[src/rtl/alu_exec_pkg.sv]
// alu_exec_pkg: shared definitions for the ALU execute-stage controller.
//   - Datapath, register-count and select widths
//   - Register index width derived from the register count
//   - FSM state encoding (IDLE / OPER / CAPT)
//   - Reset value constants for datapath and select registers
package alu_exec_pkg;

    localparam int DATA_W = 8;
    localparam int NREG   = 4;
    localparam int SEL_W  = 4;
    localparam int IDX_W  = $clog2(NREG);

    localparam logic [DATA_W-1:0] RST_DATA = '0;
    localparam logic [SEL_W-1:0]  RST_SEL  = '0;
    localparam logic [IDX_W-1:0]  RST_IDX  = '0;

    typedef enum logic [1:0] {
        ST_IDLE = 2'd0,
        ST_OPER = 2'd1,
        ST_CAPT = 2'd2
    } exec_state_t;

endpackage

[src/rtl/exec_regfile.sv]
// exec_regfile: NREG x DATA_W general register file.
//   clk, rst        : clock, synchronous active-high reset (all entries -> 0)
//   ra_addr/ra_data : asynchronous read port A
//   rb_addr/rb_data : asynchronous read port B
//   we/waddr/wdata  : synchronous write port
//   dbg_addr/dbg_data : extra asynchronous read port, only when
//                       ALU_EXEC_DBG_EN is defined
module exec_regfile
    import alu_exec_pkg::*;
#(
    parameter int DATA_W_P = DATA_W,
    parameter int NREG_P   = NREG
) (
    input  logic                        clk,
    input  logic                        rst,
    input  logic [$clog2(NREG_P)-1:0]   ra_addr,
    output logic [DATA_W_P-1:0]         ra_data,
    input  logic [$clog2(NREG_P)-1:0]   rb_addr,
    output logic [DATA_W_P-1:0]         rb_data,
`ifdef ALU_EXEC_DBG_EN
    input  logic [$clog2(NREG_P)-1:0]   dbg_addr,
    output logic [DATA_W_P-1:0]         dbg_data,
`endif
    input  logic                        we,
    input  logic [$clog2(NREG_P)-1:0]   waddr,
    input  logic [DATA_W_P-1:0]         wdata
);

    logic [DATA_W_P-1:0] mem_reg [NREG_P];

    // Reset has priority so a writeback coinciding with reset is dropped.
    always_ff @(posedge clk) begin
        if (rst) begin
            for (int i = 0; i < NREG_P; i++) begin
                mem_reg[i] <= '0;
            end
        end else if (we) begin
            mem_reg[waddr] <= wdata;
        end
    end

    assign ra_data = mem_reg[ra_addr];
    assign rb_data = mem_reg[rb_addr];

`ifdef ALU_EXEC_DBG_EN
    assign dbg_data = mem_reg[dbg_addr];
`endif

endmodule

[src/rtl/alu_exec_ctrl.sv]
// alu_exec_ctrl: execute-stage controller around a combinational 8-bit ALU.
//   clk, rst              : clock, synchronous active-high reset
//   instr_valid/ready     : decoder handshake; ready only in IDLE
//   instr_op/rd/rs/imm_en/imm : decoded instruction fields
//   alu_a/alu_b/alu_sel   : registered ALU drive, held from accept through CAPT
//   alu_out/alu_cout      : ALU result, captured when leaving CAPT
//   wb_valid/wb_data      : one-cycle writeback pulse and value
//   flag_z/flag_c         : zero/carry flags, updated only on writeback
//   busy                  : instruction in flight
// Optional: define ALU_EXEC_DBG_EN to add dbg_addr/dbg_data, a
// combinational register file read port.
module alu_exec_ctrl
    import alu_exec_pkg::*;
#(
    parameter int DATA_W_P = DATA_W,
    parameter int NREG_P   = NREG,
    parameter int SEL_W_P  = SEL_W
) (
    input  logic                        clk,
    input  logic                        rst,
    input  logic                        instr_valid,
    output logic                        instr_ready,
    input  logic [SEL_W_P-1:0]          instr_op,
    input  logic [$clog2(NREG_P)-1:0]   instr_rd,
    input  logic [$clog2(NREG_P)-1:0]   instr_rs,
    input  logic                        instr_imm_en,
    input  logic [DATA_W_P-1:0]         instr_imm,
    output logic [DATA_W_P-1:0]         alu_a,
    output logic [DATA_W_P-1:0]         alu_b,
    output logic [SEL_W_P-1:0]          alu_sel,
    input  logic [DATA_W_P-1:0]         alu_out,
    input  logic                        alu_cout,
    output logic                        wb_valid,
    output logic [DATA_W_P-1:0]         wb_data,
    output logic                        flag_z,
    output logic                        flag_c,
`ifdef ALU_EXEC_DBG_EN
    input  logic [$clog2(NREG_P)-1:0]   dbg_addr,
    output logic [DATA_W_P-1:0]         dbg_data,
`endif
    output logic                        busy
);

    localparam int IW = $clog2(NREG_P);

    exec_state_t          state_reg;
    logic                 ready_reg;
    logic                 busy_reg;
    logic [DATA_W_P-1:0]  alu_a_reg;
    logic [DATA_W_P-1:0]  alu_b_reg;
    logic [SEL_W_P-1:0]   alu_sel_reg;
    logic [IW-1:0]        rd_reg;
    logic                 wb_valid_reg;
    logic [DATA_W_P-1:0]  wb_data_reg;
    logic                 flag_z_reg;
    logic                 flag_c_reg;

    logic [DATA_W_P-1:0]  rd_data;
    logic [DATA_W_P-1:0]  rs_data;
    logic                 rf_we;

    // The register file write happens on the same edge that leaves CAPT,
    // so it lands together with wb_data and the flags.
    assign rf_we = (state_reg == ST_CAPT);

    exec_regfile #(
        .DATA_W_P (DATA_W_P),
        .NREG_P   (NREG_P)
    ) u_regfile (
        .clk      (clk),
        .rst      (rst),
        .ra_addr  (instr_rd),
        .ra_data  (rd_data),
        .rb_addr  (instr_rs),
        .rb_data  (rs_data),
`ifdef ALU_EXEC_DBG_EN
        .dbg_addr (dbg_addr),
        .dbg_data (dbg_data),
`endif
        .we       (rf_we),
        .waddr    (rd_reg),
        .wdata    (alu_out)
    );

    always_ff @(posedge clk) begin
        if (rst) begin
            state_reg    <= ST_IDLE;
            ready_reg    <= 1'b1;
            busy_reg     <= 1'b0;
            alu_a_reg    <= DATA_W_P'(RST_DATA);
            alu_b_reg    <= DATA_W_P'(RST_DATA);
            alu_sel_reg  <= SEL_W_P'(RST_SEL);
            rd_reg       <= IW'(RST_IDX);
            wb_valid_reg <= 1'b0;
            wb_data_reg  <= DATA_W_P'(RST_DATA);
            flag_z_reg   <= 1'b0;
            flag_c_reg   <= 1'b0;
        end else begin
            wb_valid_reg <= 1'b0;
            case (state_reg)
                ST_IDLE: begin
                    if (instr_valid && ready_reg) begin
                        // Both operands are read before any write of this
                        // instruction, so rd==rs sees the old value twice.
                        alu_a_reg   <= rd_data;
                        alu_b_reg   <= instr_imm_en ? instr_imm : rs_data;
                        alu_sel_reg <= instr_op;
                        rd_reg      <= instr_rd;
                        state_reg   <= ST_OPER;
                        ready_reg   <= 1'b0;
                        busy_reg    <= 1'b1;
                    end
                end
                ST_OPER: begin
                    // ALU settles on the held operands during this cycle.
                    state_reg <= ST_CAPT;
                end
                ST_CAPT: begin
                    wb_data_reg  <= alu_out;
                    flag_z_reg   <= (alu_out == '0);
                    flag_c_reg   <= alu_cout;
                    wb_valid_reg <= 1'b1;
                    state_reg    <= ST_IDLE;
                    ready_reg    <= 1'b1;
                    busy_reg     <= 1'b0;
                end
                default: begin
                    state_reg <= ST_IDLE;
                    ready_reg <= 1'b1;
                    busy_reg  <= 1'b0;
                end
            endcase
        end
    end

    assign instr_ready = ready_reg;
    assign busy        = busy_reg;
    assign alu_a       = alu_a_reg;
    assign alu_b       = alu_b_reg;
    assign alu_sel     = alu_sel_reg;
    assign wb_valid    = wb_valid_reg;
    assign wb_data     = wb_data_reg;
    assign flag_z      = flag_z_reg;
    assign flag_c      = flag_c_reg;

endmodule

[config.mk]
export PLATFORM = ihp-sg13g2
export DESIGN_NAME = alu_exec_ctrl
export DESIGN_NICKNAME = d
export VERILOG_FILES = /design/src/rtl/alu_exec_pkg.sv /design/src/rtl/exec_regfile.sv /design/src/rtl/alu_exec_ctrl.sv
export SDC_FILE = /design/constraint.sdc
export NUM_CORES = 1
export LEC_CHECK = 0
export BUFFER_PORTS_ARGS = -buffer_cell sg13g2_buf_2
export CAP_MARGIN = 20
export CORE_MARGIN = 24
export CORE_UTILIZATION = 29
export DETAILED_ROUTE_END_ITERATION = 7
export GPL_TIMING_DRIVEN = 0
export SLEW_MARGIN = 15
export SYNTH_ARGS = -nofsm -noshare
export SYNTH_HDL_FRONTEND = slang
export SYNTH_SLANG_ARGS = --single-unit
[constraint.sdc]
create_clock -name clk -period 1 [get_ports clk]
set_input_delay 0.1 -clock clk [delete_from_list [all_inputs] [get_ports clk]]
set_output_delay 0.1 -clock clk [all_outputs]
set_load 0.01 [all_outputs]
Word level (Yosys, flattened, before mapping)
Memory sizes are Yosys's and may differ from the RTL's. A register that Yosys moved wholly into a read port is not among the register bits.
Index checks and enable logic that the tools add are counted.

storage, ports and cells
  bits in registers = 29
  bits in writable memories = 32
  input port bits = 29
  output and inout bits = 33
  word-level logic and storage cells = 36
  memories kept = 1

operators by class
  eq/ne operators = 3
  multiplexer cells = 15
  bitwise logic cells = 1
  reduce and logical (&&, ||, !) cells = 6

memories
  name               words  width  rd ports  clocked after memory_dff  write ports  RTL line            text
  u_regfile.mem_reg  4      8      2         1                         4            exec_regfile.sv:29  logic [DATA_W_P-1:0] mem_reg [NREG_P];

operator list
  kind                  number
  $mux W8               2
  $logic_not A8 Y1      1
  $mux W1               8
  $reduce_or A8 Y1      1
  $mux W2               2
  $pmux W1 S2           2
  $pmux W2 S2           1
  $reduce_and A2 Y1     2
  $eq A2 B1 Y1 const B  1
  $eq A2 B2 Y1 const B  1
  $logic_not A2 Y1      1
  $ne A2 B2 Y1 const B  1
  $logic_and A1 B1 Y1   1
  $not A1 Y1            1

Logic depth before layout (Yosys ltp)
Gate-level depths: netlist of run 1.

  depth in word-level cells = 6
  depth in mapped cells = 7
  depth with buffers taken out = 4

By module
From an unflattened synthesis of run 1, not the netlist that was laid out.

unflattened totals
  cell total of the unflattened synthesis = 324
  area, all modules = 6,657.0 um2

by module, submodules not included
  module         instances  cells an instance  area each (um2)  seq. area each (um2)
  exec_regfile   1          150                3,382.0          1,567.6
  alu_exec_ctrl  1          174                3,275.0          1,812.6

Least setup slack after synthesis of run 1
No wires, ideal clock.

  path type = register to register
  from = register state_reg[0]
  to = register alu_b_reg[5] (netlist: alu_b[5])
  setup time = 139 ps
  arrival = 767 ps
  data required time = 861 ps
  path slack = 94 ps
  stages on the path, launching flop included = 6
  buffers on the path = 2
  period minus slack after synthesis = 906 ps
  cells stage by stage = dfrbpq_1 -> nand3b_1 -> or2_1 -> buf_4 -> buf_8 -> a221oi_1

between the ends
  word-level cells in the longest chain between the ends = 2

ends and longest elaborated chain
  what                         RTL line              text
  start: declaration           alu_exec_ctrl.sv:46   exec_state_t state_reg;
  start signal: assignment     alu_exec_ctrl.sv:87   state_reg <= ST_IDLE;
  start signal: assignment     alu_exec_ctrl.sv:109  state_reg <= ST_OPER;
  start signal: assignment     alu_exec_ctrl.sv:116  state_reg <= ST_CAPT;
  $logic_not A2 Y1             alu_exec_ctrl.sv:100  case (state_reg)
  $reduce_and A2 Y1 (no line)  --
  end signal: assignment       alu_exec_ctrl.sv:91   alu_b_reg <= DATA_W_P'(RST_DATA);
  end signal: assignment       alu_exec_ctrl.sv:106  alu_b_reg <= instr_imm_en ? instr_imm : rs_data;
  end: declaration             alu_exec_ctrl.sv:50   logic [DATA_W_P-1:0] alu_b_reg;

Every way passes these cells.
A chain may end at the register's enable or synchronous reset.

Final worst setup path of run 1
  from = register state_reg[0]
  to = register busy_reg (netlist: busy)

between the ends
  word-level cells in the longest chain between the ends = 3
  elaborated cells between the ends (all ways) = 6
  classes of those cells = eq/ne: 2; mux: 1; bitwise: 1; reduce/logical: 2

ends and longest elaborated chain
  what                                                  RTL line              text
  $logic_not A2 Y1 or $eq A2 B1 Y1 (tied branches)      alu_exec_ctrl.sv:100
  $ne A2 B2 Y1 (no line) or $not A1 Y1 (tied branches)  --
  $reduce_and A2 Y1 (no line)                           --
  end signal: assignment                                alu_exec_ctrl.sv:111  busy_reg <= 1'b1;
  end signal: assignment                                alu_exec_ctrl.sv:125  busy_reg <= 1'b0;
  end signal: assignment                                alu_exec_ctrl.sv:130  busy_reg <= 1'b0;
  end: declaration                                      alu_exec_ctrl.sv:48   logic busy_reg;

Several ways; a longest one is shown, not always the timed one.

==> flow_summary_export.csv, run 1 <==
group,metric,value,unit
final_layout,final_common_cell,"tiehi",
global_routing,gr-usage-all-layers,5.14,%
timing,maxSlewViolCount,0,
synthesis,synth_cell_type_count,26,
routing,wl_metal3,6.76,mm
timing,slew_headroom,82.3,%
critical_path,slowest_stage,"dfrbpq_2",
cts,cts-root-buf,"buf_8",
power_and_ir_drop,power_density,901,nW/um2
final_layout,layout_common_cells,"tiehi, dfrbpq_1, buf_2, nand2_1, buf_1",
timing,hold_viol_final,0,
critical_path,crit_required,1.17,ns
routing,ant_nets,0,
die,core,20300,um2
die,fp.dieW,194,um
run_status,violations,"fanout limit, setup timing",
global_routing,grt_pass1_wl,21.2,mm
cts,cts_tree,"built",
die,dieArea,37500,um2
place,port_buffers,56,
final_layout,drive_above_1_share,24.8,%
final_layout,nets,552,
power_and_ir_drop,ir_drop,0.0187,V
cts,h-tree-depth,4,
synthesis,synth_area,6140,um2
timing,fin_worst_skew,0.00725,ns
cts,clk_pin_slew,0.03,ns
die,rows,37,
timing,fin_crit_sh,103,%
timing,worst_slack,-0.0342,ns
global_routing,grt_max_degree,17,
critical_path,crit_cells,10,
critical_path,crit_fanout,4,
die,nWellTaps,0,
synthesis,yosysSeqAreaShare,55.0,%
timing,worstMarginPinSlew,0.445,ns
final_layout,largest_register_ffs,32,
place,post-dp-hpwl,11.0,mm
synthesis,synth_area_per_cell,18.6,um2
final_layout,fin_util,43.2,%
run_status,status,"complete, but fails checks",
synthesis,synth-seq-cells,69,
timing,setup-violations-final,4,
cts,clock_sinks,69,
timing,drv_fanout,1,
critical_path,r2r_cells,10,
die,chipHeight,194,um
min_path,min_path_type,"in -> reg",
min_path,worstHoldPathCells,3,
routing,drtIter0Drc,68,
critical_path,path_buf_inv,7,
timing,grt_setup_unrepaired,"yes",
die,ios,62,
critical_path,crit_chain,"nand3b_1 > buf_1 > buf_1 > buf_1 > buf_1 > buf_1 > buf_1 > buf_1 > nand2b_1 > and2_1",
routing,dr_total_vias,2861,
critical_path,cp-end-kind,"flip-flop",
critical_path,criticalPathCategory,"reg -> reg",
routing,wirelength,14.1,mm
cts,clkLatencyLatePin,0.29,ns
timing,finalCriticalPeriod,1.03,ns
synthesis,syn_inst,330,
routing,metal4_length,164,um
critical_path,critPathMaxStageDelay,0.19,ns
global_routing,grt_overflow,0,
cts,clockBufferDepth,2,
critical_path,crit_arrival,1.21,ns
routing,dr.pass1.iters,4,
final_layout,area.growth.synth_to_final,42.9,%
critical_path,startpoint_type,"flip-flop",
critical_path,critPathTopFamily,"buffers and inverters",
global_routing,antenna_found_initial,0,
routing,wl_per_cell,26.6,um
critical_path,cpMostUsedCell,"buf_1",
cts,cts_buffers,17,
place,placed_cell_area,7280,um2
global_routing,grt_pass1_vias,3072,
routing,drc,0,
routing,wl_metal2,7.20,mm
synthesis,ys_warn_count,1,
timing,max_freq,0.967,GHz
synthesis,synth_flop_cell,"dfrbpq_1",
routing,vias_per_cell,5.38,
flow_run,max_cap_violations,0,
die,initial_utilization,30.2,%
power_and_ir_drop,leakage,782,nW
place,gp_congestion,0.493,
final_layout,insertedDiodeCount,0,
timing,whs,0.00789,ns
final_layout,final_area,8780,um2
==> final cells by class <==
cell class,instances,area [um2]
fillers,1218,11600
flip-flops and latches,69,3390
multi-input cells,218,2470
repair buffers,107,1140
clock buffers,17,749
tie cells,69,501
plain buffers,23,368
inverters,18,98.0
clock inverters,11,59.9
==> Yosys cell counts, types with 3 or more instances <==
master / count / area [um2]
a21oi_1: 33 / 299
a221oi_1: 8 / 116
a22oi_1: 8 / 86.8
buf_1: 9 / 65.3
buf_2: 4 / 36.3
buf_4: 7 / 102
buf_8: 4 / 94.3
dfrbpq_1: 69 / 3380
inv_1: 18 / 98.0
mux2_1: 16 / 290
mux4_1: 8 / 305
nand2_1: 66 / 479
nand2b_1: 9 / 81.6
nand3b_1: 17 / 216
nor2_1: 5 / 36.3
nor2b_1: 3 / 27.2
o21ai_1: 33 / 299
==> cell families after synthesis <==
family	Yosys count	share of synthesized area, %
DFF	69	55.0
muxes	24	9.69
AOI/OAI and AO/OA	82	13.0
buffers and inverters	42	6.44
other	1	0.118
and+or+nand+nor	112	15.7
==> per-stage QoR <==
stage	worst slack, ns	setup TNS, ns	power, mW	std cells
finish	-0.0342	-0.0967	7.91	532
global route	-0.0982	-1.34	8.14	532
CTS	-0.0525	-0.227	7.91	522
detailed placement	-0.225	-5.42	4.35	473
global placement	-0.0275	-0.240	4.32	454
floorplan	0.0939	0	4.17	398
==> power breakdown <==
| part | internal [mW] | switching, mW |
|---|---|---|
| Sequential | 3.84 | 0.0320 |
| Combinational | 0.324 | 0.283 |
| Clock | 2.42 | 1.01 |
| Total | 6.58 | 1.32 |
==> timing repair <==
item                                    in CTS  in global routing
hold buffers                                 8                  0
resized for setup                           36                 29
setup buffers                               14                 11
endpoints found under the setup margin      43                 53
endpoints found under the hold margin        8                  0
pin swaps                                   12                 12
==> tightest hold or removal path, delay by kind of cell <==
kind / cells / cell delay (ns)
buffers and inverters: 1 / 0.08
AOI/OAI and AO/OA: 1 / 0.04
and+or+nand+nor: 1 / 0.04
==> per-layer routing <==
| layer | part of all wire (%) | GRT usage [%] | up-vias |
|---|---|---|---|
| Metal5 | 0 | 0 | - |
| Metal4 | 1.2 | 0 | 0 |
| Metal3 | 48 | 8.99 | 32 |
| Metal2 | 51 | 11.8 | 1290 |
| Metal1 | - | - | 1539 |
==> path summary, 6_finish.rpt <==
path	endpoint	slack, ns	from
worst max-delay path	busy	-0.03	state_reg[0]
worst min-delay path	u_regfile.mem_reg[1][2]	0.008	alu_out[2]
worst max register to register	busy	-0.03	state_reg[0]
worst min register to register	alu_sel[1]	0.30	alu_sel[1]
No activity file was read; power rests on OpenSTA's default activity.
==> run 2: changes to the inputs <==
--- a/config.mk
+++ b/config.mk
@@ -6,7 +6,6 @@
 export NUM_CORES = 1
 export LEC_CHECK = 0
 export BUFFER_PORTS_ARGS = -buffer_cell sg13g2_buf_2
-export CAP_MARGIN = 20
 export CORE_MARGIN = 24
 export CORE_UTILIZATION = 29
 export DETAILED_ROUTE_END_ITERATION = 7
@@ -14,4 +13,5 @@
 export SLEW_MARGIN = 15
 export SYNTH_ARGS = -nofsm -noshare
 export SYNTH_HDL_FRONTEND = slang
+export SYNTH_HIERARCHICAL = 1
 export SYNTH_SLANG_ARGS = --single-unit
==> constraint.sdc (replaced) <==
create_clock -name clk -period 1.2 [get_ports clk]
set_input_delay 0.12 -clock clk [delete_from_list [all_inputs] [get_ports clk]]
set_output_delay 0.12 -clock clk [all_outputs]
set_load 0.01 [all_outputs]
==> run 2 against run 1 <==
  * Combinational power down 16%
  * Sequential power down 17%
  * Synthesized area is 8.4% higher
  * The flow finishes with violations (fanout limit)
  * Die area increased by 6.3%
  * Total power decreased by 17%
  * Cell count decreased by 4.1%
  * Non-clock buffer count fell by 6
  * Critical path type unchanged
  * Via count decreased by 0.42%
  * Global-route usage is essentially flat
  * Wire length rose by 6.5%
  * Worst hold slack better by 0.025 ns
  * Design area rose by 0.83%
==> flow_summary_export.csv, run 2 <==
group,metric,value,unit
run_status,status,"complete, but fails checks",
run_status,violations,"fanout limit",
synthesis,yosysSeqAreaShare,50.8,%
timing,worst_slack,0.0921,ns
die,core,22300,um2
global_routing,grt_pass1_vias,3093,
routing,ant_nets,0,
critical_path,crit_arrival,1.27,ns
die,fp.dieW,200,um
die,nWellTaps,0,
final_layout,nets,530,
timing,finalCriticalPeriod,1.11,ns
die,chipHeight,200,um
routing,vias_per_cell,5.59,
synthesis,yosys-top-cells-area,"dfrbpq_1, mux4_1, o21ai_1",
critical_path,startpoint_type,"flip-flop",
final_layout,final_common_cell,"tiehi",
synthesis,syn_inst,324,
routing,drtIter0Drc,115,
cts,cts_tree,"built",
power_and_ir_drop,power_density,745,nW/um2
synthesis,synth_flop_cell,"dfrbpq_1",
critical_path,crit_fanout,8,
timing,fin_worst_skew,0.0123,ns
synthesis,synth_area,6660,um2
die,dieArea,39800,um2
cts,clock_sinks,69,
cts,clk_pin_slew,0.03,ns
cts,cts-root-buf,"buf_8",
power_and_ir_drop,total_power,6.60,mW
power_and_ir_drop,ir_drop,0.00942,V
global_routing,grt_pass1_wl,22.4,mm
place,port_buffers,57,
place,post-dp-hpwl,11.8,mm
critical_path,cp-end-kind,"flip-flop",
final_layout,drive_above_1_share,23.9,%
critical_path,crit_required,1.36,ns
place,dpl_worst_slack,-0.185,ns
timing,setup-violations-final,0,
power_and_ir_drop,leakage,899,nW
timing,drv_fanout,1,
place,placed_cell_area,7820,um2
timing,fin_crit_sh,92.3,%
final_layout,area.growth.synth_to_final,33.0,%
die,initial_utilization,29.9,%
timing,whs,0.0330,ns
timing,tns,0,ns
global_routing,antenna_found_initial,0,
final_layout,largest_register_ffs,32,
die,ios,62,
timing,max_freq,0.903,GHz
routing,drc,0,
routing,wirelength,15.0,mm
final_layout,fillers,1365,
global_routing,grt_overflow,0,
critical_path,criticalPathCategory,"reg -> reg",
cts,clkLatencyLatePin,0.30,ns
timing,maxSlewViolCount,0,
critical_path,r2r_cells,9,
cts,h-tree-depth,4,
final_layout,layout_common_cells,"tiehi, dfrbpq_1, buf_2, o21ai_1, buf_1",
global_routing,gr-usage-all-layers,5.15,%
synthesis,netlist_top_cells_count,"dfrbpq_1, o21ai_1, nand3b_1",
place,gp_congestion,0.528,
timing,slew_headroom,88.8,%
final_layout,insertedDiodeCount,0,
cts,clockBufferDepth,2,
synthesis,synth.most_common_cell,"dfrbpq_1",
routing,dr_total_vias,2849,
synthesis,ys_warn_count,4,
die,rows,39,
place,dpl.cell_count,470,
final_layout,final_area,8850,um2
min_path,worstHoldPathCells,3,
timing,hold_viol_final,0,
final_layout,fin_util,39.7,%
global_routing,grt_max_degree,17,
synthesis,synth_top_area_cell,"dfrbpq_1",
synthesis,synth-seq-cells,69,
timing,worstMarginPinSlew,0.280,ns
routing,dr.pass1.iters,4,
routing,wl_per_cell,29.5,um
final_layout,fin_cells,510,
synthesis,yosysTopAreaCellShare,50.8,%
synthesis,synth_area_per_cell,20.5,um2
flow_run,max_cap_violations,0,
min_path,min_path_type,"in -> reg",
cts,cts_buffers,17,
synthesis,synth_cell_type_count,25,
## run 2: repair_timing
action / CTS / global route
pin swaps: 1 / 3
resized for setup: 7 / 5
endpoints found under the hold margin: 6 / 2
setup buffers: 2 / 3
hold buffers: 6 / 2
setup endpoints to repair: 18 / 28
## run 2: metal layers
metal	wire length, um	global-route usage, %
Metal5	0	0
Metal4	152	0
Metal3	6430	7.95
Metal2	8460	13.2
## run 2: cell families (layout without fill, tap and decap cells)
kind of cell	after synthesis	in the layout	share of synthesized area (%)
muxes	32	32	13.5
and+or+nand+nor	115	115	17.6
other	2	69	0.218
buffers and inverters	35	154	7.71
AOI/OAI and AO/OA	71	71	10.2
DFF	69	69	50.8
## run 2: path summary, 6_finish.rpt
kind / start / to / slack, ns
setup / recovery: state_reg[0] / u_regfile/mem_reg[3][5] / 0.09
hold / removal: alu_out[7] / wb_data[7] / 0.03
setup reg to reg: state_reg[0] / u_regfile/mem_reg[3][5] / 0.09
hold reg to reg: alu_b[4] / alu_b[4] / 0.29
## run 2: final cells by class
class / count / area [um2] / area share (%)
repair buffers: 91 / 871 / 9.84
clock inverters: 11 / 59.9 / 0.677
flip-flops and latches: 69 / 3380 / 38.2
tie cells: 69 / 501 / 5.66
multi-input cells: 218 / 2750 / 31.1
plain buffers: 33 / 526 / 5.95
inverters: 2 / 12.7 / 0.144
clock buffers: 17 / 749 / 8.47
## run 2: power breakdown
group          switching (mW)  total (mW)  internal (mW)
registers              0.0279        3.22           3.20
logic                   0.242       0.511          0.269
clock network           0.841        2.86           2.02
total                    1.11        6.60           5.48
## run 2: critical path: stages (launching register included)
cell,delay [ns]
dfrbpq_2,0.20
nand2b_2,0.11
inv_2,0.04
buf_8,0.08
nand3_1,0.04
buf_4,0.13
buf_8,0.08
buf_4,0.11
nand3b_1,0.11
o21ai_1,0.06
